This design was run with modified .lib files in place of the original ASAP7 PDK's. Gate delays, capacitances and power were changed (see the excerpt below), so these are not the results of the original ASAP7. The PDK's .lef, .gds and wire RC files are unchanged.

$ cat src/rtl/uart_pkg.sv
// rtl/uart_pkg.sv - shared types and constants for the UART receive deframer
//   deframer_state_t : frame parser states
//   err_code_t       : error codes reported alongside frame_err
//   SOF_BYTE_DEFAULT : default start-of-frame marker
package uart_pkg;

    typedef enum logic [2:0] {
        S_SOF     = 3'd0,
        S_LEN     = 3'd1,
        S_PAYLOAD = 3'd2,
        S_CHK     = 3'd3,
        S_DRAIN   = 3'd4
    } deframer_state_t;

    typedef enum logic [1:0] {
        ERR_LEN     = 2'b00,
        ERR_CHK     = 2'b01,
        ERR_TIMEOUT = 2'b10,
        ERR_OVERRUN = 2'b11
    } err_code_t;

    localparam logic [7:0] SOF_BYTE_DEFAULT = 8'hA5;

endpackage

$ cat src/rtl/uart_rx_deframer.sv
// rtl/uart_rx_deframer.sv - extracts [SOF|LEN|PAYLOAD|CHK] frames from a UART byte stream
//   clk, reset_n        : clock, synchronous active-low reset
//   in_vld, in_data     : byte strobe and byte from the UART receiver (no backpressure)
//   out_vld, out_rdy    : payload stream handshake toward the command layer
//   out_data, out_last  : payload byte and end-of-frame marker
//   frame_ok            : one-cycle pulse when a frame passes its checksum
//   frame_err, err_code : one-cycle error pulse with its LEN/CHK/TIMEOUT/OVERRUN code
module uart_rx_deframer
    import uart_pkg::*;
#(
    parameter int                   DATA_BITS    = 8,
    parameter int                   MAX_LEN      = 16,
    parameter logic [DATA_BITS-1:0] SOF_BYTE     = DATA_BITS'(SOF_BYTE_DEFAULT),
    parameter int                   TIMEOUT_CLKS = 20000
) (
    input  logic                 clk,
    input  logic                 reset_n,
    input  logic                 in_vld,
    input  logic [DATA_BITS-1:0] in_data,
    output logic                 out_vld,
    input  logic                 out_rdy,
    output logic [DATA_BITS-1:0] out_data,
    output logic                 out_last,
    output logic                 frame_ok,
    output logic                 frame_err,
    output logic [1:0]           err_code
);

    localparam int PTR_W = (MAX_LEN > 1) ? $clog2(MAX_LEN) : 1;
    localparam int TO_W  = $clog2(TIMEOUT_CLKS + 1);
    localparam logic [DATA_BITS-1:0] MAX_LEN_B   = DATA_BITS'(MAX_LEN);
    localparam logic [TO_W-1:0]      IDLE_EXPIRY = TO_W'(TIMEOUT_CLKS - 1);

    deframer_state_t state, state_d;

    logic [DATA_BITS-1:0] payload_buf [MAX_LEN];
    logic [PTR_W-1:0]     wr_ptr;
    logic [PTR_W-1:0]     rd_ptr;
    // LEN-1 is kept rather than LEN so it fits the pointer width even when LEN == MAX_LEN.
    logic [PTR_W-1:0]     last_idx;
    logic [DATA_BITS-1:0] sum;
    logic [TO_W-1:0]      idle_cnt;

    logic                 frame_ok_d;
    logic                 frame_err_d;
    logic [1:0]           err_code_d;
    logic                 load_len;
    logic                 wr_en;
    logic                 rd_adv;
    logic                 timed;
    logic [DATA_BITS-1:0] chk_sum;

    always_comb begin
        state_d     = state;
        frame_ok_d  = 1'b0;
        frame_err_d = 1'b0;
        err_code_d  = err_code;
        load_len    = 1'b0;
        wr_en       = 1'b0;
        rd_adv      = 1'b0;
        timed       = 1'b0;
        chk_sum     = sum + in_data;

        case (state)
            S_SOF: begin
                if (in_vld && in_data == SOF_BYTE) begin
                    state_d = S_LEN;
                end
            end
            S_LEN: begin
                timed = 1'b1;
                if (in_vld) begin
                    if (in_data == '0 || in_data > MAX_LEN_B) begin
                        frame_err_d = 1'b1;
                        err_code_d  = ERR_LEN;
                        state_d     = S_SOF;
                    end else begin
                        load_len = 1'b1;
                        state_d  = S_PAYLOAD;
                    end
                end
            end
            S_PAYLOAD: begin
                timed = 1'b1;
                if (in_vld) begin
                    wr_en = 1'b1;
                    if (wr_ptr == last_idx) begin
                        state_d = S_CHK;
                    end
                end
            end
            S_CHK: begin
                timed = 1'b1;
                if (in_vld) begin
                    if (chk_sum == '0) begin
                        frame_ok_d = 1'b1;
                        state_d    = S_DRAIN;
                    end else begin
                        frame_err_d = 1'b1;
                        err_code_d  = ERR_CHK;
                        state_d     = S_SOF;
                    end
                end
            end
            S_DRAIN: begin
                if (out_rdy) begin
                    rd_adv = 1'b1;
                    if (rd_ptr == last_idx) begin
                        state_d = S_SOF;
                    end
                end
                // The UART cannot be stalled, so a byte here is lost; the drain itself carries on.
                if (in_vld) begin
                    frame_err_d = 1'b1;
                    err_code_d  = ERR_OVERRUN;
                end
            end
            default: begin
                state_d = S_SOF;
            end
        endcase

        // A byte arriving on the expiry cycle takes precedence over the timeout.
        if (timed && !in_vld && idle_cnt == IDLE_EXPIRY) begin
            frame_err_d = 1'b1;
            err_code_d  = ERR_TIMEOUT;
            state_d     = S_SOF;
        end
    end

    always_ff @(posedge clk) begin
        if (!reset_n) begin
            state     <= S_SOF;
            wr_ptr    <= '0;
            rd_ptr    <= '0;
            last_idx  <= '0;
            sum       <= '0;
            idle_cnt  <= '0;
            frame_ok  <= 1'b0;
            frame_err <= 1'b0;
            err_code  <= 2'b00;
        end else begin
            state     <= state_d;
            frame_ok  <= frame_ok_d;
            frame_err <= frame_err_d;
            err_code  <= err_code_d;

            if (load_len) begin
                last_idx <= PTR_W'(in_data - 1'b1);
                sum      <= in_data;
                wr_ptr   <= '0;
            end else if (wr_en) begin
                sum    <= sum + in_data;
                wr_ptr <= wr_ptr + 1'b1;
            end

            if (frame_ok_d) begin
                rd_ptr <= '0;
            end else if (rd_adv) begin
                rd_ptr <= rd_ptr + 1'b1;
            end

            if (!timed || in_vld || state_d != state) begin
                idle_cnt <= '0;
            end else begin
                idle_cnt <= idle_cnt + 1'b1;
            end
        end
    end

    // Payload storage needs no reset: it is only read after being fully rewritten.
    always_ff @(posedge clk) begin
        if (wr_en) begin
            payload_buf[wr_ptr] <= in_data;
        end
    end

    assign out_vld  = (state == S_DRAIN);
    assign out_last = (state == S_DRAIN) && (rd_ptr == last_idx);
    assign out_data = (state == S_DRAIN) ? payload_buf[rd_ptr] : '0;

endmodule

$ cat config.mk
export PLATFORM = asap7
export DESIGN_NAME = uart_rx_deframer
export DESIGN_NICKNAME = d
export VERILOG_FILES = /design/src/rtl/uart_pkg.sv /design/src/rtl/uart_rx_deframer.sv
export SDC_FILE = /design/constraint.sdc
export NUM_CORES = 1
export LEC_CHECK = 0
export BUFFER_PORTS_ARGS = -buffer_cell BUFx3_ASAP7_75t_R
export CORE_MARGIN = 2.5
export CORE_UTILIZATION = 45
export CORNER = WC
export CTS_BUF_LIST = BUFx2_ASAP7_75t_R BUFx4_ASAP7_75t_R BUFx8_ASAP7_75t_R
export CTS_CLUSTER_SIZE = 12
export DETAILED_ROUTE_END_ITERATION = 12
export SYNTH_ARGS = -nofsm -noshare
export SYNTH_HDL_FRONTEND = slang
export SYNTH_SLANG_ARGS = --single-unit
export WC_NLDM_LIB_FILES = /design/modified/asap7sc7p5t_AO_RVT_SS_nldm_211120.lib /design/modified/asap7sc7p5t_INVBUF_RVT_SS_nldm_220122.lib /design/modified/asap7sc7p5t_OA_RVT_SS_nldm_211120.lib /design/modified/asap7sc7p5t_SIMPLE_RVT_SS_nldm_211120.lib /design/modified/asap7sc7p5t_SEQ_RVT_SS_nldm_220123.lib
$ cat constraint.sdc
# times in ps, capacitances in fF
create_clock -name clk -period 550 [get_ports clk]
set_input_delay 27.5 -clock clk [delete_from_list [all_inputs] [get_ports clk]]
set_output_delay 27.5 -clock clk [all_outputs]
set_load 10 [all_outputs]
$ cat asap7_excerpts/config.mk
# Some lines of asap7/config.mk
# The design's config.mk overrides what is set with ?=.
export DONT_USE_CELLS          = *x1p*_ASAP7* *xp*_ASAP7*
export DONT_USE_CELLS          += SDF* ICG*
export IO_PLACER_H             ?= M4
export IO_PLACER_V             ?= M5
export PLACE_DENSITY ?= 0.60
export MIN_ROUTING_LAYER       ?= M2
export MIN_CLK_ROUTING_LAYER   ?= M4
export MAX_ROUTING_LAYER       ?= M7
$ cat asap7_excerpts/tech.lef
# Some lines of asap7/lef/asap7_tech_1x_201209.lef
LAYER M2
  TYPE ROUTING ;
  DIRECTION HORIZONTAL ;
  WIDTH 0.018 ;
  PITCH 0.045 0.036 ;
END M2
LAYER M3
  TYPE ROUTING ;
  DIRECTION VERTICAL ;
  PITCH 0.036 ;
  WIDTH 0.018 ;
END M3
LAYER M4
  TYPE ROUTING ;
  DIRECTION HORIZONTAL ;
  PITCH 0.048 ;
  WIDTH 0.024 ;
END M4
LAYER M5
  TYPE ROUTING ;
  DIRECTION VERTICAL ;
  PITCH 0.048 ;
  WIDTH 0.024 ;
END M5
LAYER M6
  TYPE ROUTING ;
  DIRECTION HORIZONTAL ;
  PITCH 0.064 ;
  WIDTH 0.032 ;
END M6
LAYER M7
  TYPE ROUTING ;
  DIRECTION VERTICAL ;
  PITCH 0.064 ;
  WIDTH 0.032 ;
  TYPE ROUTING ;
  DIRECTION VERTICAL ;
END M7
# Some lines of asap7/lef/asap7sc7p5t_28_R_1x_220121a.lef
SITE asap7sc7p5t
  CLASS CORE ;
  SIZE 0.054 BY 0.270 ;
END asap7sc7p5t
$ cat asap7_excerpts/setRC.tcl
# Some lines of asap7/setRC.tcl
# kohm/um and fF/um, for estimates until the routed wires are extracted.
set_layer_rc -layer M2 -resistance 4.62311E-02 -capacitance 1.84542E-01
set_layer_rc -layer M3 -resistance 3.63251E-02 -capacitance 1.53955E-01
set_layer_rc -layer M4 -resistance 2.03083E-02 -capacitance 1.89434E-01
set_layer_rc -layer M5 -resistance 1.93005E-02 -capacitance 1.71593E-01
set_layer_rc -layer M6 -resistance 1.18619E-02 -capacitance 1.76146E-01
set_layer_rc -layer M7 -resistance 1.25311E-02 -capacitance 1.47030E-01
set_wire_rc -signal -resistance 3.23151E-02 -capacitance 1.73323E-01
set_wire_rc -clock -resistance 5.13971E-02 -capacitance 1.44549E-01
$ cat asap7_excerpts/modified/cells.lib
/* modified .lib (not the original values) */
/* An excerpt, not the whole library; the values are the modified ones that the flow read. It holds,
   for a selection of cell families, the type with the most instances after synthesis of the first
   run. Some cells of the worst setup path after layout of the first run are included. Some of that
   path's arcs have their delay table, with only the index points near the path's slews and loads.
   Of an arc's conditions, only those that set its delay on the path are kept. Further tables are
   examples, with their first few index points only. Units and nominal conditions, the same in each
   file, are given once. Other cells, attributes and tables are omitted. */
/* /design/modified/asap7sc7p5t_AO_RVT_SS_nldm_211120.lib (modified) */
library (asap7sc7p5t_AO_RVT_SS_nldm_211120) {
  delay_model : table_lookup;
  capacitive_load_unit (1,ff);
  leakage_power_unit : "1pW";
  time_unit : "1ps";
  voltage_unit : "1V";
  input_threshold_pct_fall : 50;
  input_threshold_pct_rise : 50;
  nom_voltage : 0.63;
  output_threshold_pct_fall : 50;
  output_threshold_pct_rise : 50;
  slew_lower_threshold_pct_fall : 10;
  slew_lower_threshold_pct_rise : 10;
  slew_upper_threshold_pct_fall : 90;
  slew_upper_threshold_pct_rise : 90;
  lu_table_template (delay_template_7x7_x1) {
    variable_1 : input_net_transition;
    variable_2 : total_output_net_capacitance;
  }
  power_lut_template (power_template_7x7_x1) {
    variable_1 : input_transition_time;
    variable_2 : total_output_net_capacitance;
  }
  cell (AO21x1_ASAP7_75t_R) {
    area : 0.08748;
    leakage_power () {
      value : 1116.9;
    }
    pin (Y) {
      direction : output;
      function : "(A1 * A2) + (B)";
      max_capacitance : 46.08;
      timing () {
        related_pin : "A1";
        timing_sense : positive_unate;
        timing_type : combinational;
        cell_rise (delay_template_7x7_x1) {
          index_1 ("5, 10, 20");
          index_2 ("0.72, 1.44, 2.88");
          values ( \
            "22.568, 27.3703, 36.218", \
            "23.7228, 28.528, 37.3744", \
            "25.9565, 30.7303, 39.5797" \
          );
        }
      }
      internal_power () {
        related_pin : "B";
        when : "(!A1 * !A2)";
        rise_power (power_template_7x7_x1) {
          index_1 ("5, 10, 20");
          index_2 ("0.72, 1.44, 2.88");
          values ( \
            "0.0677053, 0.0699263, 0.0716237", \
            "0.0657441, 0.0680511, 0.0699089", \
            "0.0621382, 0.0641794, 0.0664908" \
          );
        }
      }
    }
    pin (A1) {
      direction : input;
      capacitance : 0.540231;
    }
    pin (A2) {
      direction : input;
      capacitance : 0.554665;
    }
    pin (B) {
      direction : input;
      capacitance : 0.555598;
    }
  }
}
/* /design/modified/asap7sc7p5t_INVBUF_RVT_SS_nldm_220122.lib (modified) */
library (asap7sc7p5t_INVBUF_RVT_SS_nldm_211120) {
  lu_table_template (delay_template_7x7_x1) {
    variable_1 : input_net_transition;
    variable_2 : total_output_net_capacitance;
  }
  cell (BUFx12f_ASAP7_75t_R) {
    area : 0.26244;
    pin (Y) {
      direction : output;
      function : "A";
      max_capacitance : 368.64;
      timing () {
        related_pin : "A";
        timing_sense : positive_unate;
        timing_type : combinational;
        cell_fall (delay_template_7x7_x1) {
          index_1 ("40, 80, 160");
          index_2 ("46.08, 92.16, 184.32");
          values ( \
            "40.0114, 53.9712, 81.5436", \
            "47.6622, 61.6625, 89.1526", \
            "58.0254, 72.2182, 99.6818" \
          );
        }
      }
    }
    pin (A) {
      direction : input;
      capacitance : 3.04611;
    }
  }
  cell (BUFx2_ASAP7_75t_R) {
    area : 0.0729;
    leakage_power () {
      value : 1150.4;
    }
    pin (Y) {
      direction : output;
      function : "A";
      max_capacitance : 92.16;
    }
    pin (A) {
      direction : input;
      capacitance : 0.7091;
    }
  }
  cell (BUFx3_ASAP7_75t_R) {
    area : 0.08748;
    pin (Y) {
      direction : output;
      function : "A";
      max_capacitance : 92.16;
      timing () {
        related_pin : "A";
        timing_sense : positive_unate;
        timing_type : combinational;
        cell_fall (delay_template_7x7_x1) {
          index_1 ("10, 20, 40");
          index_2 ("5.76, 11.52, 23.04");
          values ( \
            "25.5303, 32.7249, 46.3617", \
            "28.1739, 35.3744, 49.0218", \
            "33.1767, 40.3742, 53.9245" \
          );
        }
      }
    }
    pin (A) {
      direction : input;
      capacitance : 0.82279;
    }
  }
  cell (INVx1_ASAP7_75t_R) {
    area : 0.04374;
    leakage_power () {
      value : 353.579;
    }
    pin (Y) {
      direction : output;
      function : "!A";
      max_capacitance : 46.08;
      timing () {
        related_pin : "A";
        timing_sense : negative_unate;
        timing_type : combinational;
        cell_rise (delay_template_7x7_x1) {
          index_1 ("5, 10, 20");
          index_2 ("0.72, 1.44");
          values ( \
            "8.34627, 12.2836", \
            "9.83262, 13.7971", \
            "12.7764, 16.8242" \
          );
        }
      }
    }
    pin (A) {
      direction : input;
      capacitance : 0.636643;
    }
  }
}
/* /design/modified/asap7sc7p5t_OA_RVT_SS_nldm_211120.lib (modified) */
library (asap7sc7p5t_OA_RVT_SS_nldm_211120) {
  lu_table_template (delay_template_7x7_x1) {
    variable_1 : input_net_transition;
    variable_2 : total_output_net_capacitance;
  }
  cell (OA211x2_ASAP7_75t_R) {
    area : 0.11664;
    pin (Y) {
      direction : output;
      function : "(A1 * B * C) + (A2 * B * C)";
      max_capacitance : 92.16;
      timing () {
        related_pin : "C";
        timing_sense : positive_unate;
        timing_type : combinational;
        when : "(A1 * A2 * B)";
        cell_fall (delay_template_7x7_x1) {
          index_1 ("20, 40, 80");
          index_2 ("1.44, 2.88");
          values ( \
            "55.4353, 61.2241", \
            "62.2643, 68.0206", \
            "76.1168, 81.8005" \
          );
        }
      }
    }
    pin (A1) {
      direction : input;
      capacitance : 0.647101;
    }
    pin (A2) {
      direction : input;
      capacitance : 0.688406;
    }
    pin (B) {
      direction : input;
      capacitance : 0.521867;
    }
    pin (C) {
      direction : input;
      capacitance : 0.536473;
    }
  }
  cell (OA21x2_ASAP7_75t_R) {
    area : 0.10206;
    leakage_power () {
      value : 2246.11;
    }
    pin (Y) {
      direction : output;
      function : "(A1 * B) + (A2 * B)";
      max_capacitance : 92.16;
      timing () {
        related_pin : "A2";
        timing_sense : positive_unate;
        timing_type : combinational;
        cell_fall (delay_template_7x7_x1) {
          index_1 ("20, 40");
          index_2 ("1.44, 2.88");
          values ( \
            "37.0274, 41.9027", \
            "42.7333, 47.5841" \
          );
        }
      }
    }
    pin (A1) {
      direction : input;
      capacitance : 0.733597;
    }
    pin (A2) {
      direction : input;
      capacitance : 0.776381;
    }
    pin (B) {
      direction : input;
      capacitance : 0.760199;
    }
  }
}
/* /design/modified/asap7sc7p5t_SIMPLE_RVT_SS_nldm_211120.lib (modified) */
library (asap7sc7p5t_SIMPLE_RVT_SS_nldm_211120) {
  lu_table_template (delay_template_7x7_x1) {
    variable_1 : input_net_transition;
    variable_2 : total_output_net_capacitance;
  }
  power_lut_template (power_template_7x7_x1) {
    variable_1 : input_transition_time;
    variable_2 : total_output_net_capacitance;
  }
  cell (AND2x2_ASAP7_75t_R) {
    area : 0.08748;
    leakage_power () {
      value : 1716.43;
    }
    pin (Y) {
      direction : output;
      function : "(A * B)";
      max_capacitance : 92.16;
      timing () {
        related_pin : "A";
        timing_sense : positive_unate;
        timing_type : combinational;
        cell_rise (delay_template_7x7_x1) {
          index_1 ("5, 10");
          index_2 ("1.44, 2.88");
          values ( \
            "16.999, 20.4074", \
            "17.8556, 21.2624" \
          );
        }
      }
    }
    pin (A) {
      direction : input;
      capacitance : 0.60412;
    }
    pin (B) {
      direction : input;
      capacitance : 0.662024;
    }
  }
  cell (MAJx2_ASAP7_75t_R) {
    area : 0.13122;
    leakage_power () {
      value : 1345.33;
    }
    pin (Y) {
      direction : output;
      function : "(A * B) + (A * C) + (B * C)";
      max_capacitance : 92.16;
      timing () {
        related_pin : "A";
        timing_sense : positive_unate;
        timing_type : combinational;
        cell_rise (delay_template_7x7_x1) {
          index_1 ("5, 10, 20");
          index_2 ("1.44, 2.88, 5.76");
          values ( \
            "19.3431, 22.9357, 29.157", \
            "20.2736, 23.8562, 30.0851", \
            "22.2238, 25.7985, 32.0156" \
          );
        }
      }
    }
    pin (A) {
      direction : input;
      capacitance : 0.639262;
    }
    pin (B) {
      direction : input;
      capacitance : 1.20316;
    }
    pin (C) {
      direction : input;
      capacitance : 1.01501;
    }
  }
  cell (NAND2x1_ASAP7_75t_R) {
    area : 0.08748;
    leakage_power () {
      value : 846.517;
    }
    pin (Y) {
      direction : output;
      function : "(!A) + (!B)";
      max_capacitance : 46.08;
      timing () {
        related_pin : "A";
        timing_sense : negative_unate;
        timing_type : combinational;
        cell_rise (delay_template_7x7_x1) {
          index_1 ("5, 10, 20");
          index_2 ("0.72, 1.44");
          values ( \
            "10.2654, 13.5204", \
            "11.393, 14.676", \
            "13.8191, 17.0821" \
          );
        }
      }
      internal_power () {
        related_pin : "B";
        rise_power (power_template_7x7_x1) {
          index_1 ("5, 10, 20");
          index_2 ("0.72, 1.44");
          values ( \
            "0.109932, 0.113371", \
            "0.105417, 0.109723", \
            "0.101911, 0.104234" \
          );
        }
      }
    }
    pin (A) {
      direction : input;
      capacitance : 1.13763;
    }
    pin (B) {
      direction : input;
      capacitance : 1.13707;
    }
  }
  cell (NOR2x1_ASAP7_75t_R) {
    area : 0.08748;
    leakage_power () {
      value : 716.841;
    }
    pin (Y) {
      direction : output;
      function : "(!A * !B)";
      max_capacitance : 46.08;
      timing () {
        related_pin : "A";
        timing_sense : negative_unate;
        timing_type : combinational;
        cell_rise (delay_template_7x7_x1) {
          index_1 ("5, 10");
          index_2 ("0.72, 1.44, 2.88");
          values ( \
            "11.9924, 15.9915, 23.9024", \
            "13.396, 17.4248, 25.3682" \
          );
        }
      }
    }
    pin (A) {
      direction : input;
      capacitance : 1.19406;
    }
    pin (B) {
      direction : input;
      capacitance : 1.21368;
    }
  }
  cell (OR3x1_ASAP7_75t_R) {
    area : 0.08748;
    leakage_power () {
      value : 1069.55;
    }
    pin (Y) {
      direction : output;
      function : "(A) + (B) + (C)";
      max_capacitance : 46.08;
      timing () {
        related_pin : "C";
        timing_sense : positive_unate;
        timing_type : combinational;
        cell_fall (delay_template_7x7_x1) {
          index_1 ("20, 40");
          index_2 ("2.88, 5.76");
          values ( \
            "51.7133, 64.872", \
            "54.8025, 67.9935" \
          );
        }
      }
    }
    pin (A) {
      direction : input;
      capacitance : 0.697457;
    }
    pin (B) {
      direction : input;
      capacitance : 0.648847;
    }
    pin (C) {
      direction : input;
      capacitance : 0.649508;
    }
  }
  cell (XNOR2x2_ASAP7_75t_R) {
    area : 0.16038;
    leakage_power () {
      value : 1672.78;
    }
    pin (Y) {
      direction : output;
      function : "(A * B) + (!A * !B)";
      max_capacitance : 92.16;
      timing () {
        related_pin : "A";
        timing_sense : positive_unate;
        timing_type : combinational;
        when : "B";
        cell_rise (delay_template_7x7_x1) {
          index_1 ("5, 10");
          index_2 ("1.44, 2.88");
          values ( \
            "19.0133, 22.5222", \
            "19.8023, 23.3125" \
          );
        }
      }
    }
    pin (A) {
      direction : input;
      capacitance : 1.19991;
    }
    pin (B) {
      direction : input;
      capacitance : 1.14219;
    }
  }
}
/* /design/modified/asap7sc7p5t_SEQ_RVT_SS_nldm_220123.lib (modified) */
library (asap7sc7p5t_SEQ_RVT_SS_nldm_220123) {
  lu_table_template (delay_template_7x7) {
    variable_1 : input_net_transition;
    variable_2 : total_output_net_capacitance;
  }
  power_lut_template (passive_power_template_7x1) {
    variable_1 : input_transition_time;
  }
  cell (DFFHQNx1_ASAP7_75t_R) {
    area : 0.2916;
    leakage_power () {
      value : 2298.22;
    }
    pin (QN) {
      direction : output;
      function : "IQN";
      max_capacitance : 46.08;
    }
    pin (CLK) {
      direction : input;
      capacitance : 0.491302;
      internal_power () {
        when : "(!D * !QN)";
        fall_power (passive_power_template_7x1) {
          index_1 ("5, 10, 20");
          values ( \
            "0.288833, 0.287487, 0.284865" \
          );
        }
      }
    }
    pin (D) {
      direction : input;
      capacitance : 0.577199;
    }
    ff (IQN,IQNN) {
      clocked_on : "CLK";
      next_state : "!D";
    }
  }
  cell (DFFHQNx3_ASAP7_75t_R) {
    area : 0.32076;
    pin (QN) {
      direction : output;
      function : "IQN";
      max_capacitance : 92.16;
      timing () {
        related_pin : "CLK";
        timing_sense : non_unate;
        timing_type : rising_edge;
        cell_fall (delay_template_7x7) {
          index_1 ("20, 40");
          index_2 ("2.88, 5.76, 11.52");
          values ( \
            "94.036, 104.245, 119.442", \
            "99.735, 109.934, 125.128" \
          );
        }
      }
    }
    pin (CLK) {
      direction : input;
      capacitance : 0.492221;
    }
    pin (D) {
      direction : input;
      capacitance : 0.577544;
    }
    ff (IQN,IQNN) {
      clocked_on : "CLK";
      next_state : "!D";
    }
  }
}
Results with the modified .lib:
Yosys cells after proc, flatten, opt, wreduce, memory -nomap -nowiden

Memories as Yosys holds them, arrays and structs flattened. A register that Yosys moved wholly into a read port is not among the register bits.
Cells that the tools add are included.

Flip-flop bits (word level): 42
Memory bits (writable): 128
Input port bits: 12
Output and inout port bits: 14
Word-level logic and storage cells: 101
Memories: 1

Add/subtract/negate cells: 5
Order comparisons: 1
Equality and inequality tests: 19
Multiplexer cells: 42
Bitwise gates (word level): 1
Reduce and logical (&&, ||, !) cells: 22

Memories:

| name        | depth | bits a word | read ports | clocked after Yosys merged registers in | wr ports | RTL line               | source |
|---|---|---|---|---|---|---|---|
| payload_buf | 16    | 8           | 1          | 1                                       | 1        | uart_rx_deframer.sv:36 | `logic [DATA_BITS-1:0] payload_buf [MAX_LEN];` |

Operators by type and width:

| cell                    | number |
|---|---|
| $mux W3                 | 9 |
| $mux W8                 | 3 |
| $mux W1                 | 18 |
| $logic_not A8 Y1        | 2 |
| $add A15 B1 Y15 const B | 1 |
| $eq A15 B15 Y1 const B  | 1 |
| $pmux W3 S5             | 1 |
| $mux W2                 | 7 |
| $ne A3 B3 Y1 const B    | 4 |
| $reduce_and A6 Y1       | 2 |
| $ne A2 B2 Y1 const B    | 5 |
| $add A4 B1 Y4 const B   | 2 |
| $add A8 B8 Y8           | 1 |
| $eq A4 B4 Y1            | 2 |
| $eq A8 B8 Y1 const B    | 1 |
| $gt A8 B5 Y1 const B    | 1 |
| $mux W4                 | 2 |
| $reduce_or A2 Y1        | 4 |
| $eq A3 B2 Y1 const B    | 2 |
| $pmux W2 S3             | 1 |
| $logic_and A1 B1 Y1     | 4 |
| $reduce_bool A4 Y1      | 1 |
| $sub A4 B1 Y4 const B   | 1 |
| $eq A3 B1 Y1 const B    | 1 |
| 11 further kinds        | 14 |

Logic depth before layout (Yosys ltp)

Gate-level depths: netlist of the first run.

Word-level depth: 9
Mapped depth: 12

Worst setup path before layout of the first run

OpenSTA, ideal clock, no wires.

Path type: in2reg
Start: in in_data[0]
End: reg err_code[0]
Arrival time: 501.3 ps
Slack: 40.2 ps
Cell stages on the path: 12
Path buffers: 3
Cells stage by stage: BUFx3 -> BUFx2 -> BUFx2 -> AND2x2 -> FAx1 -> INVx1 -> OR5x1 -> AO21x1 -> OR4x1 -> OR4x1 -> OA31x2 -> OA211x2

Cells in the longest elaborated chain, start to end: 4
Elaborated cells on any way between the ends: 8

Ends and longest elaborated chain:

| element                                                       | RTL line                                       | source |
|---|---|---|
| from (decl)                                                   | uart_rx_deframer.sv:19                         | `input logic [DATA_BITS-1:0] in_data,` |
| $add A8 B8 Y8 (tied with other cells)                         | uart_rx_deframer.sv:62                         | `chk_sum = sum + in_data;` |
| $logic_not A8 Y1 / $logic_or A1 B1 Y1 (equally long branches) | uart_rx_deframer.sv:95, uart_rx_deframer.sv:73 |  |
| $ne A2 B2 Y1 (no source line)                                 | n/a                                            |  |
| $reduce_and A6 Y1 (no source line) (*)                        | n/a                                            |  |
| to (signal assigned)                                          | uart_rx_deframer.sv:146                        | `err_code <= err_code_d;` |
| to (decl)                                                     | uart_rx_deframer.sv:26                         | `output logic [1:0] err_code` |

Every way passes the cells marked *; elsewhere a longest branch is shown, timed or not.
A chain may end at the register's enable or synchronous reset.

Use of the excerpt's cells after synthesis of the first run

Cells by type:

| library cell     | number | total area (sq um) |
|---|---|---|
| DFFHQNx1         | 174    | 50.738 |
| AO21x1           | 135    | 11.810 |
| NAND2x1          | 96     | 8.398 |
| NOR2x1           | 84     | 7.348 |
| BUFx2            | 78     | 5.686 |
| INVx1            | 69     | 3.018 |
| OA21x2           | 67     | 6.838 |
| AND2x2           | 66     | 5.774 |
| OA211x2          | 50     | 5.832 |
| XNOR2x2          | 22     | 3.528 |
| OR3x1            | 20     | 1.750 |
| MAJx2            | 3      | 0.394 |
| BUFx3            | 1      | 0.087 |
| other types (24) | 142    | 16.184 |
| all cells        | 1007   | 127.385 |

Worst setup path after layout of the first run, arc by arc

Loads are pin plus wire capacitance. Wire resistance can move a delay away from a plain table lookup.

Path type: reg2out
Clock arrival at the launching flip-flop: 91.9 ps

Arc by arc:

| library cell | timing arc | edge in and out | input wire delay (ps) | input transition (ps) | fanout | output load (fF) | cell delay (ps) |
|---|---|---|---|---|---|---|---|
| DFFHQNx3     | CLK->QN    | rise->fall      | 0.0                   | 20.4                  | 2      | 5.04             | 101.7 |
| BUFx12f      | A->Y       | fall->fall      | 0.2                   | 51.0                  | 93     | 92.88            | 35.5 |
| OA211x2      | A2->Y      | fall->fall      | 39.3                  | 138.9                 | 1      | 1.12             | 75.8 |
| OR3x1        | C->Y       | fall->fall      | 0.2                   | 22.4                  | 1      | 2.90             | 51.7 |
| OA211x2      | C->Y       | fall->fall      | 1.2                   | 36.9                  | 1      | 1.18             | 60.1 |
| OA21x2       | A2->Y      | fall->fall      | 0.1                   | 20.8                  | 1      | 1.03             | 35.9 |
| BUFx3        | A->Y       | fall->fall      | 0.1                   | 14.3                  | 1      | 10.40            | 31.4 |

Arrival time: 526.9 ps
Data required time: 522.5 ps
Slack: -4.4 ps

Results with the modified .lib:
==> metrics.csv, run 1 <==
stage,metric,value,unit
outcome,status,"finished, violations left",
outcome,violations,negative setup slack,
critical_path,path_max_fanout,93,
die,num_rows,61,
cts,cts_root_buffer,BUFx4,
layout,syn_to_final_growth,5.83,%
yosys,netlist-cell-type-count,37,
global_routing,grt_pass1_wl,4000,µm
timing,whs,6.51,ps
global_routing,grt_pass1_vias,7506,
drt,drt-initial-drc-count,214,
yosys,syn_inst,1007,
drt,dr.pass1.iters,3,
yosys,synth.largest_area_cell,DFFHQNx1,
layout,layout-drive-gt1-share,0.325,
timing,fin_tns_setup,-5.18,ps
cts,clk_latency,95,ps
timing,rsz0062_at_grt,false,
timing,period_minus_slack,554,ps
timing,clock_skew,9.40,ps
critical_path,start_kind,flip-flop,
yosys,yosysMostFrequentCell,DFFHQNx1,
critical_path,cp_data_required_time,523,ps
layout,diodes,0,
timing,finalHoldViolations,0,
power,leakage,1380,nW
drt,num_vias,8362,
placement,portBuffers,25,
power,p_per_area,3370,mW/mm²
power,ir_drop,1.86,mV
drt,drt-total-wl,2590,µm
timing,tightest_slew,198,ps
global_routing,grt_max_degree,94,
hold_path,hold_class,in2reg,
yosys,ys.flop_type,DFFHQNx1,
cts,clock_tree.buffer_depth,2,
die,num_io_pins,26,
yosys,syn_area_per_cell,0.126,µm²
yosys,ys_ff_latch,174,
cts,cts_tree,done,
timing,period_share,1.01,
placement,gp_congestion,0.529,
die,dieArea,476,µm²
yosys,synth.area.top_cells,"DFFHQNx1 40%, AO21x1 9.3%, NAND2x1 6.6%",
yosys,synth.top_cell.area_share,0.398,
yosys,async_reset_ff_frac,0,
cts,numClockSinks,174,
placement,dp_hpwl,1690,µm
cts,clkSlewWorstSetupHoldPaths,22,ps
die,start_util,0.462,
timing,slew_violations,0,
yosys,yosysWarnings,1,
layout,ff_latch_area,50.8,µm²
die,die_y,21.8,µm
critical_path,worstSetupPathType,reg2out,
drt,viasPerCell,7.32,
critical_path,crit_path_end_kind,output port,
die,core,276,µm²
timing,slew_headroom,0.382,
cts,h-tree-depth,4,
global_routing,grt.total_usage,0.0652,
global_routing,grt.overflow.total,0,
timing,setup_slack,-4.43,ps
layout,fillers,1419,
timing,fmax,1800,MHz
yosys,yosysSeqAreaShare,0.398,
yosys,synth_common_cells,"174 x DFFHQNx1, 135 x AO21x1, 96 x NAND2x1",
timing,setup_viol,2,
yosys,synthesis.nets,1020,
placement,dpl_worst_slack,53.8,ps
layout,nets,1021,
run,drv_cap,0,
die,die_w,21.8,µm
drt,post_drt_wl_per_cell,2.26,µm
drt,ant_nets,0,
cts,cts_buffers,17,
drt,drcViolationCount,0,
yosys,synth_area,127,µm²
critical_path,crit_arrival,527,ps
layout,multi_input_area,67.9,µm²
==> cell usage in the layout, fill, tap and decap left out, types with 2 or more instances in the layout <==
master and count:
OR4x1 8, INVx4 7, OAI21x1 34, INVx2 2
OA211x2 50, INVx1 68, XNOR2x2 22, AO22x1 3
OR2x2 8, DFFHQNx1 171, MAJx2 3, INVx6 2
DFFHQNx2 2, AO21x1 135, OR3x2 4, BUFx8 19
BUFx2 31, OA21x2 67, AND4x1 13, NOR3x1 2
BUFx3 29, AND5x1 6, OR3x1 20, AO222x2 3
AOI21x1 2, OR5x1 5, NOR2x1 84, NAND2x1 96
AND3x1 35, AND2x2 66, XOR2x2 8
==> worst max-delay path, cell delays in order, from the launching register on <==
cell,delay [ps]
DFFHQNx3,102
BUFx12f,36
OA211x2,76
OR3x1,52
OA211x2,60
OA21x2,36
BUFx3,31
==> sequential cells by signal, summed over array words and instances (netlist names), named ones only <==
register and flops:
payload_buf 128, idle_cnt 15, sum 8, last_idx 4, rd_ptr 4, wr_ptr 4, state 3, err_code 2
frame_err 1, frame_ok 1
==> final cells by class <==
cell class | instances | area share
well taps | 122 | 0.0264
inverters | 69 | 0.0226
repair buffers | 61 | 0.0375
multi-input cells | 685 | 0.503
flip-flops and latches | 174 | 0.377
clock inverters | 12 | 0.00790
clock buffers | 20 | 0.0254
==> metal layers <==
metal	GRT usage	vias to the layer above	routed length (µm)
M7	0	-	0
M6	0	0	0
M5	0.0106	0	25
M4	0.0206	28	171
M3	0.125	284	1220
M2	0.160	4652	1170
M1	-	3398	-
==> kinds of logic (layout without fill, tap and decap cells) <==
family / Yosys count / after routing / share of synthesized area
fa+ha+maj: 4 / 4 / 0.00469
xor+xnor: 31 / 31 / 0.0391
simple gates: 348 / 348 / 0.246
compound gates: 302 / 302 / 0.243
buf+inv: 148 / 162 / 0.0690
flops: 174 / 174 / 0.398
==> where the power goes <==
| group | internal [mW] | total, mW | leakage [nW] | switching [mW] |
|---|---|---|---|---|
| clock | 0.108 | 0.232 | 47.9 | 0.124 |
| sequential | 0.191 | 0.193 | 389 | 0.00172 |
| combinational | 0.0119 | 0.0298 | 943 | 0.0170 |
==> worst paths after layout <==
check               from          end  slack (ps)  cells past startpoint
max reg2reg       sum[0]    flip-flop          43                     10
min reg2reg  idle_cnt[4]  idle_cnt[4]          73                      2
max            flip-flop  out_data[7]          -4                      6
min              reset_n    frame_err           7                      4
==> repair_timing <==
| item | 4_1_cts | 5_1_grt |
|---|---|---|
| hold buffers | 19 | 0 |
| endpoints found under the setup margin | 0 | 8 |
| hold endpoints to repair | 124 | 0 |
| gates resized for setup | 0 | 3 |
| setup buffers | 0 | 0 |
==> through the flow <==
stage / cells / power [mW] / utilization / cell area, µm²
final: 1143 / 0.455 / 0.489 / 135
after floorplan: 1007 / 0.223 / - / 127
after detailed placement: 1092 / 0.227 / 0.467 / 129
after global placement: 1092 / 0.227 / 0.467 / 129
after CTS: 1143 / 0.458 / 0.489 / 135
after global routing: 1143 / 0.468 / 0.489 / 135
Note: power is estimated with default switching activity, not from simulation.
==> run 2: changes to the inputs <==
--- a/config.mk
+++ b/config.mk
@@ -9,9 +9,10 @@
 export CORE_MARGIN = 2.5
 export CORE_UTILIZATION = 45
 export CORNER = WC
-export CTS_BUF_LIST = BUFx2_ASAP7_75t_R BUFx4_ASAP7_75t_R BUFx8_ASAP7_75t_R
+export CTS_BUF_LIST = BUFx8_ASAP7_75t_R
 export CTS_CLUSTER_SIZE = 12
 export DETAILED_ROUTE_END_ITERATION = 12
+export GPL_TIMING_DRIVEN = 0
 export SYNTH_ARGS = -nofsm -noshare
 export SYNTH_HDL_FRONTEND = slang
 export SYNTH_SLANG_ARGS = --single-unit
Results with the modified .lib:
==> run 2 against run 1 <==
Net effect: the flow now finishes without violations; die area stayed put; sequential power hardly changed; total power is 0.26% higher; routed wire length is 13% higher; utilization is 1.1 points higher; first-iteration DRC count is 7.9% higher; hold slack better by 2.3 ps; sequential share of layout area is 0.87 points lower; clock skew is 2.2 ps lower; sequential cell count stayed put; global-route usage is 0.76 points higher; critical path type unchanged; largest power group unchanged; highest routed layer unchanged.
==> metrics.csv, run 2 (synthesis results as in run 1) <==
stage,metric,value,unit
outcome,status,"finished, final reports clean",
timing,setup_slack,22.1,ps
critical_path,worstSetupPathType,reg2out,
power,leakage,1410,nW
die,start_util,0.462,
critical_path,crit_path_end_kind,output port,
placement,gp_congestion,0.570,
placement,dp.cells,1148,
power,p_int,0.306,mW
critical_path,start_kind,flip-flop,
timing,finalHoldViolations,0,
cts,clock_tree.buffer_depth,2,
timing,slew_headroom,0.594,
layout,largest_register_ff_count,128,
die,dieArea,476,µm²
placement,portBuffers,19,
critical_path,crit_arrival,500,ps
drt,drcViolationCount,0,
drt,post_drt_wl_per_cell,2.46,µm
power,pwr-share-clk,0.510,
power,p_sw_frac,0.326,
global_routing,grt.total_usage,0.0728,
timing,slew_violations,0,
layout,top_register,payload_buf,
global_routing,grt_max_degree,17,
cts,cts_setup_buffers,0,
power,p_per_area,3310,mW/mm²
cts,numClockSinks,174,
critical_path,crit_chain,INVx1 -> BUFx2 -> BUFx2 -> BUFx3 -> OAI21x1 -> OA211x2 -> OA21x2 -> BUFx3,
layout,syn_to_final_growth,8.20,%
run,drv_cap,0,
power,pwr-share-comb,0.067,
placement,dp_hpwl,2100,µm
drt,dr.pass1.iters,3,
layout,final_cell_mix,"174 x DFFHQNx1, 135 x AO21x1, 96 x NAND2x1",
layout,diodes,0,
layout,instances_no_fill,1182,
timing,whs,8.82,ps
drt,num_vias,8901,
die,die_y,21.8,µm
global_routing,grt.overflow.total,0,
cts,clk_latency,73,ps
global_routing,grt_pass1_wl,4380,µm
cts,cts_tree,done,
drt,viasPerCell,7.53,
power,p_sw,0.149,mW
timing,rsz0062_at_grt,false,
layout,nets,1060,
critical_path,crit_slowest_cell,DFFHQNx1,
critical_path,cp_data_required_time,523,ps
layout,layout-drive-gt1-share,0.346,
die,die_w,21.8,µm
cts,cts_buffers,17,
drt,drt-total-wl,2910,µm
power,ir_drop,1.78,mV
timing,period_share,0.960,
cts,h-tree-depth,4,
layout,reg_top3,"payload_buf x128, idle_cnt x15, sum x8",
drt,drt-initial-drc-count,231,
placement,dpl_worst_slack,-17.9,ps
timing,fin_tns_setup,0,ps
drt,ant_nets,0,
critical_path,path_max_fanout,10,
timing,fmax,1890,MHz
critical_path,cpPeakStageDelay,98,ps
placement,dpl_cell_area,133,µm²
layout,layout_commonest_cell,DFFHQNx1,
timing,tightest_slew,130,ps
global_routing,grt_pass1_vias,7861,
timing,setup_viol,0,
power,pwr-share-seq,0.423,
die,num_io_pins,26,
cts,clkSlewWorstSetupHoldPaths,21,ps
timing,period_minus_slack,528,ps
cts,cts_root_buffer,BUFx8,
die,core,276,µm²
timing,clock_skew,7.24,ps
layout,design_area,138,µm²
die,num_rows,61,
hold_path,hold_class,in2reg,
-- run 2: cell count changes in the layout (fill, tap and decap cells not counted), sizes merged --
cell	delta
BUF	+37
INV	-1
CKINVDC	+3
-- run 2: per-stage QoR --
stage	total power, mW	utilization
floorplan	0.223	-
global placement	0.229	0.481
detailed placement	0.229	0.481
CTS	0.458	0.500
global route	0.467	0.500
finish	0.456	0.500
-- run 2: power groups by stage --
stage                     clock, mW  sequential (mW)  combinational [mW]
final                         0.232            0.193              0.0304
after global routing          0.243            0.193              0.0316
after CTS                     0.234            0.193              0.0303
after detailed placement          0            0.199              0.0300
after global placement            0            0.199              0.0300
after floorplan                   0            0.199              0.0242
-- run 2: critical path, delay by kind of cell, from the launching register on --
kind | cells | cell delay (ps)
compound gates | 3 | 112
buf+inv | 5 | 206
flops | 1 | 98
-- run 2: layout make-up --
| type | count | area (µm²) |
|---|---|---|
| inverter | 69 | 3.02 |
| clock buffer | 18 | 3.15 |
| clock inverter | 14 | 1.91 |
| fill | 1466 | 138 |
| buffer | 79 | 5.79 |
| timing repair buffer | 21 | 1.81 |
| tap | 122 | 3.56 |
| sequential | 174 | 50.7 |
| multi-input combinational | 685 | 67.9 |
-- run 2: repair_timing --
item,4_1_cts,5_1_grt
endpoints found under the hold margin,2,0
setup endpoints to repair,0,3
hold buffers,2,0
resized for setup,0,1
-- run 2: worst paths after layout --
check | startpoint | endpoint | slack [ps] | cells after the start
hold reg to reg | idle_cnt[4] | idle_cnt[4] | 74 | 2
setup / recovery | flip-flop | out_data[6] | 22 | 8
setup reg to reg | sum[0] | err_code[0] | 39 | 10
hold / removal | in_vld | frame_ok | 9 | 3
-- run 2: per-layer routing --
metal	part of all wire	routed length [µm]	track usage
M7	0	0	0
M6	0	0	0
M5	0.012	35	0.0132
M4	0.069	202	0.0213
M3	0.48	1400	0.145
M2	0.44	1270	0.173
==> run 3: changes to the inputs <==
==> constraint.sdc (replaced) <==
# times in ps, capacitances in fF
create_clock -name clk -period 550 [get_ports clk]
set_input_delay 137.5 -clock clk [delete_from_list [all_inputs] [get_ports clk]]
set_output_delay 137.5 -clock clk [all_outputs]
set_load 10 [all_outputs]
Results with the modified .lib:
==> run 3 against run 2 <==
Net effect: utilization up 1.0 points; die area unchanged; clock power grew 5%; first-iteration DRC count fell by 35%; sequential power barely moved; largest power group unchanged; the run now ends with negative setup slack unresolved.
==> metrics.csv, run 3 (synthesis results as in run 1) <==
stage,metric,value,unit
timing,fmax,1740,MHz
layout,layout-drive-gt1-share,0.349,
drt,m3_length,1490,µm
cts,clock_tree.buffer_depth,2,
drt,wl_m4,189,µm
placement,gp_congestion,0.554,
power,leakage,1470,nW
layout,nets,1062,
drt,drt-total-wl,2930,µm
cts,cts_root_buffer,BUFx8,
die,num_io_pins,26,
layout,fillers,1481,
critical_path,cp_data_required_time,413,ps
die,core,276,µm²
timing,finalHoldViolations,0,
placement,portBuffers,19,
critical_path,crit_arrival,437,ps
power,ir_drop,1.60,mV
timing,whs,74.3,ps
global_routing,grt.overflow.total,0,
power,pwr-share-comb,0.067,
placement,dp.cells,1148,
timing,slew_violations,0,
timing,period_share,1.04,
global_routing,grt_pass1_wl,4390,µm
critical_path,crit_path_end_kind,output port,
cts,h-tree-depth,4,
drt,num_vias,8718,
cts,ctsHoldBuffers,0,
layout,reg_top3,"payload_buf x128, idle_cnt x15, sum x8",
critical_path,worstSetupPathType,reg2out,
drt,dr.pass1.iters,4,
power,pwr-share-clk,0.521,
hold_path,hold_class,reg2reg,
timing,slew_headroom,0.600,
run,drv_cap,0,
timing,clock_skew,6.12,ps
critical_path,start_kind,flip-flop,
drt,ant_nets,0,
cts,cts_tree,done,
die,dieArea,476,µm²
cts,numClockSinks,174,
power,p_int,0.310,mW
timing,period_minus_slack,574,ps
power,p_sw_frac,0.335,
die,start_util,0.462,
power,p_sw,0.157,mW
die,num_rows,61,
layout,syn_to_final_growth,10.4,%
outcome,violations,negative setup slack,
layout,ff_latch_area,50.8,µm²
layout,multi_input_area,68.0,µm²
global_routing,grt_pass1_vias,7897,
cts,clk_latency,72,ps
timing,tightest_slew,128,ps
placement,dpl_worst_slack,-43.7,ps
layout,instances_no_fill,1184,
die,die_y,21.8,µm
power,power,0.468,mW
layout,final_cell_mix,"173 x DFFHQNx1, 135 x AO21x1, 96 x NAND2x1",
power,p_per_area,3330,mW/mm²
timing,rsz0062_at_grt,true,
global_routing,grt.total_usage,0.0731,
drt,viasPerCell,7.36,
placement,dp_hpwl,2090,µm
timing,setup_slack,-24.4,ps
layout,finish.utilization,0.510,
drt,drt-initial-drc-count,151,
outcome,status,"finished, violations left",
drt,post_drt_wl_per_cell,2.47,µm
power,pwr-share-seq,0.411,
die,die_w,21.8,µm
cts,cts_buffers,17,
critical_path,path_max_fanout,10,
drt,drcViolationCount,0,
layout,diodes,0,
layout,largest_register_ff_count,128,
timing,setup_viol,8,
layout,layout_commonest_cell,DFFHQNx1,
drt,wl_m2,1230,µm
layout,top_register,payload_buf,
cts,clkSlewWorstSetupHoldPaths,23,ps
global_routing,grt_max_degree,18,
## run 3: final timing paths
path | startpoint | end | slack [ps] | cells past startpoint
setup / recovery | flip-flop | out_data[2] | -24 | 7
hold / removal | idle_cnt[4] | idle_cnt[4] | 74 | 2
setup reg to reg | sum[0] | err_code[0] | 40 | 10
hold reg to reg | idle_cnt[4] | idle_cnt[4] | 74 | 2
## run 3: metrics by stage
| step | cell area (µm²) | setup TNS, ps |
|---|---|---|
| 2_1_floorplan | 128 | -11.2 |
| 3_3_place_gp | 133 | -480 |
| 3_5_place_dp | 133 | -485 |
| 4_1_cts | 141 | -186 |
| 5_1_grt | 141 | -261 |
| 6_report | 141 | -172 |
## run 3: cell type report
cell class                      instances  area share
Multi-Input combinational cell        685       0.483
Sequential cell                       174       0.361
Buffer                                 78      0.0482
Tap cell                              122      0.0253
Clock buffer                           18      0.0224
Inverter                               69      0.0216
Clock inverter                         14      0.0199
Timing Repair Buffer                   24      0.0188
## run 3: routing by layer
layer | global-route usage | share of wire | up-vias
M1 | - | - | 3479
M2 | 0.166 | 0.42 | 4866
M3 | 0.155 | 0.51 | 347
M4 | 0.0200 | 0.065 | 26
M5 | 0.0106 | 0.0092 | 0
M6 | 0 | 0 | 0
M7 | 0 | 0 | -
## run 3: worst max-delay path, cell delays in order (launching register included)
cell	delay [ps]
DFFHQNx1	84
BUFx3	37
BUFx6f	26
OA211x2	46
OR3x1	46
OA211x2	56
OA21x2	40
BUFx6f	26
## run 3: timing repair
| item | CTS | global route |
|---|---|---|
| endpoints found under the setup margin | 8 | 8 |
| setup buffers | 5 | 0 |
| gates resized for setup | 44 | 3 |
| pin swaps | 17 | 9 |
## run 3: power by group through the flow
stage          clock network, mW  logic [mW]  registers, mW
6_report                   0.244      0.0315          0.193
2_1_floorplan                  0      0.0253          0.199
4_1_cts                    0.246      0.0316          0.193
3_5_place_dp                   0      0.0315          0.199
5_1_grt                    0.255      0.0328          0.193
3_3_place_gp                   0      0.0315          0.199
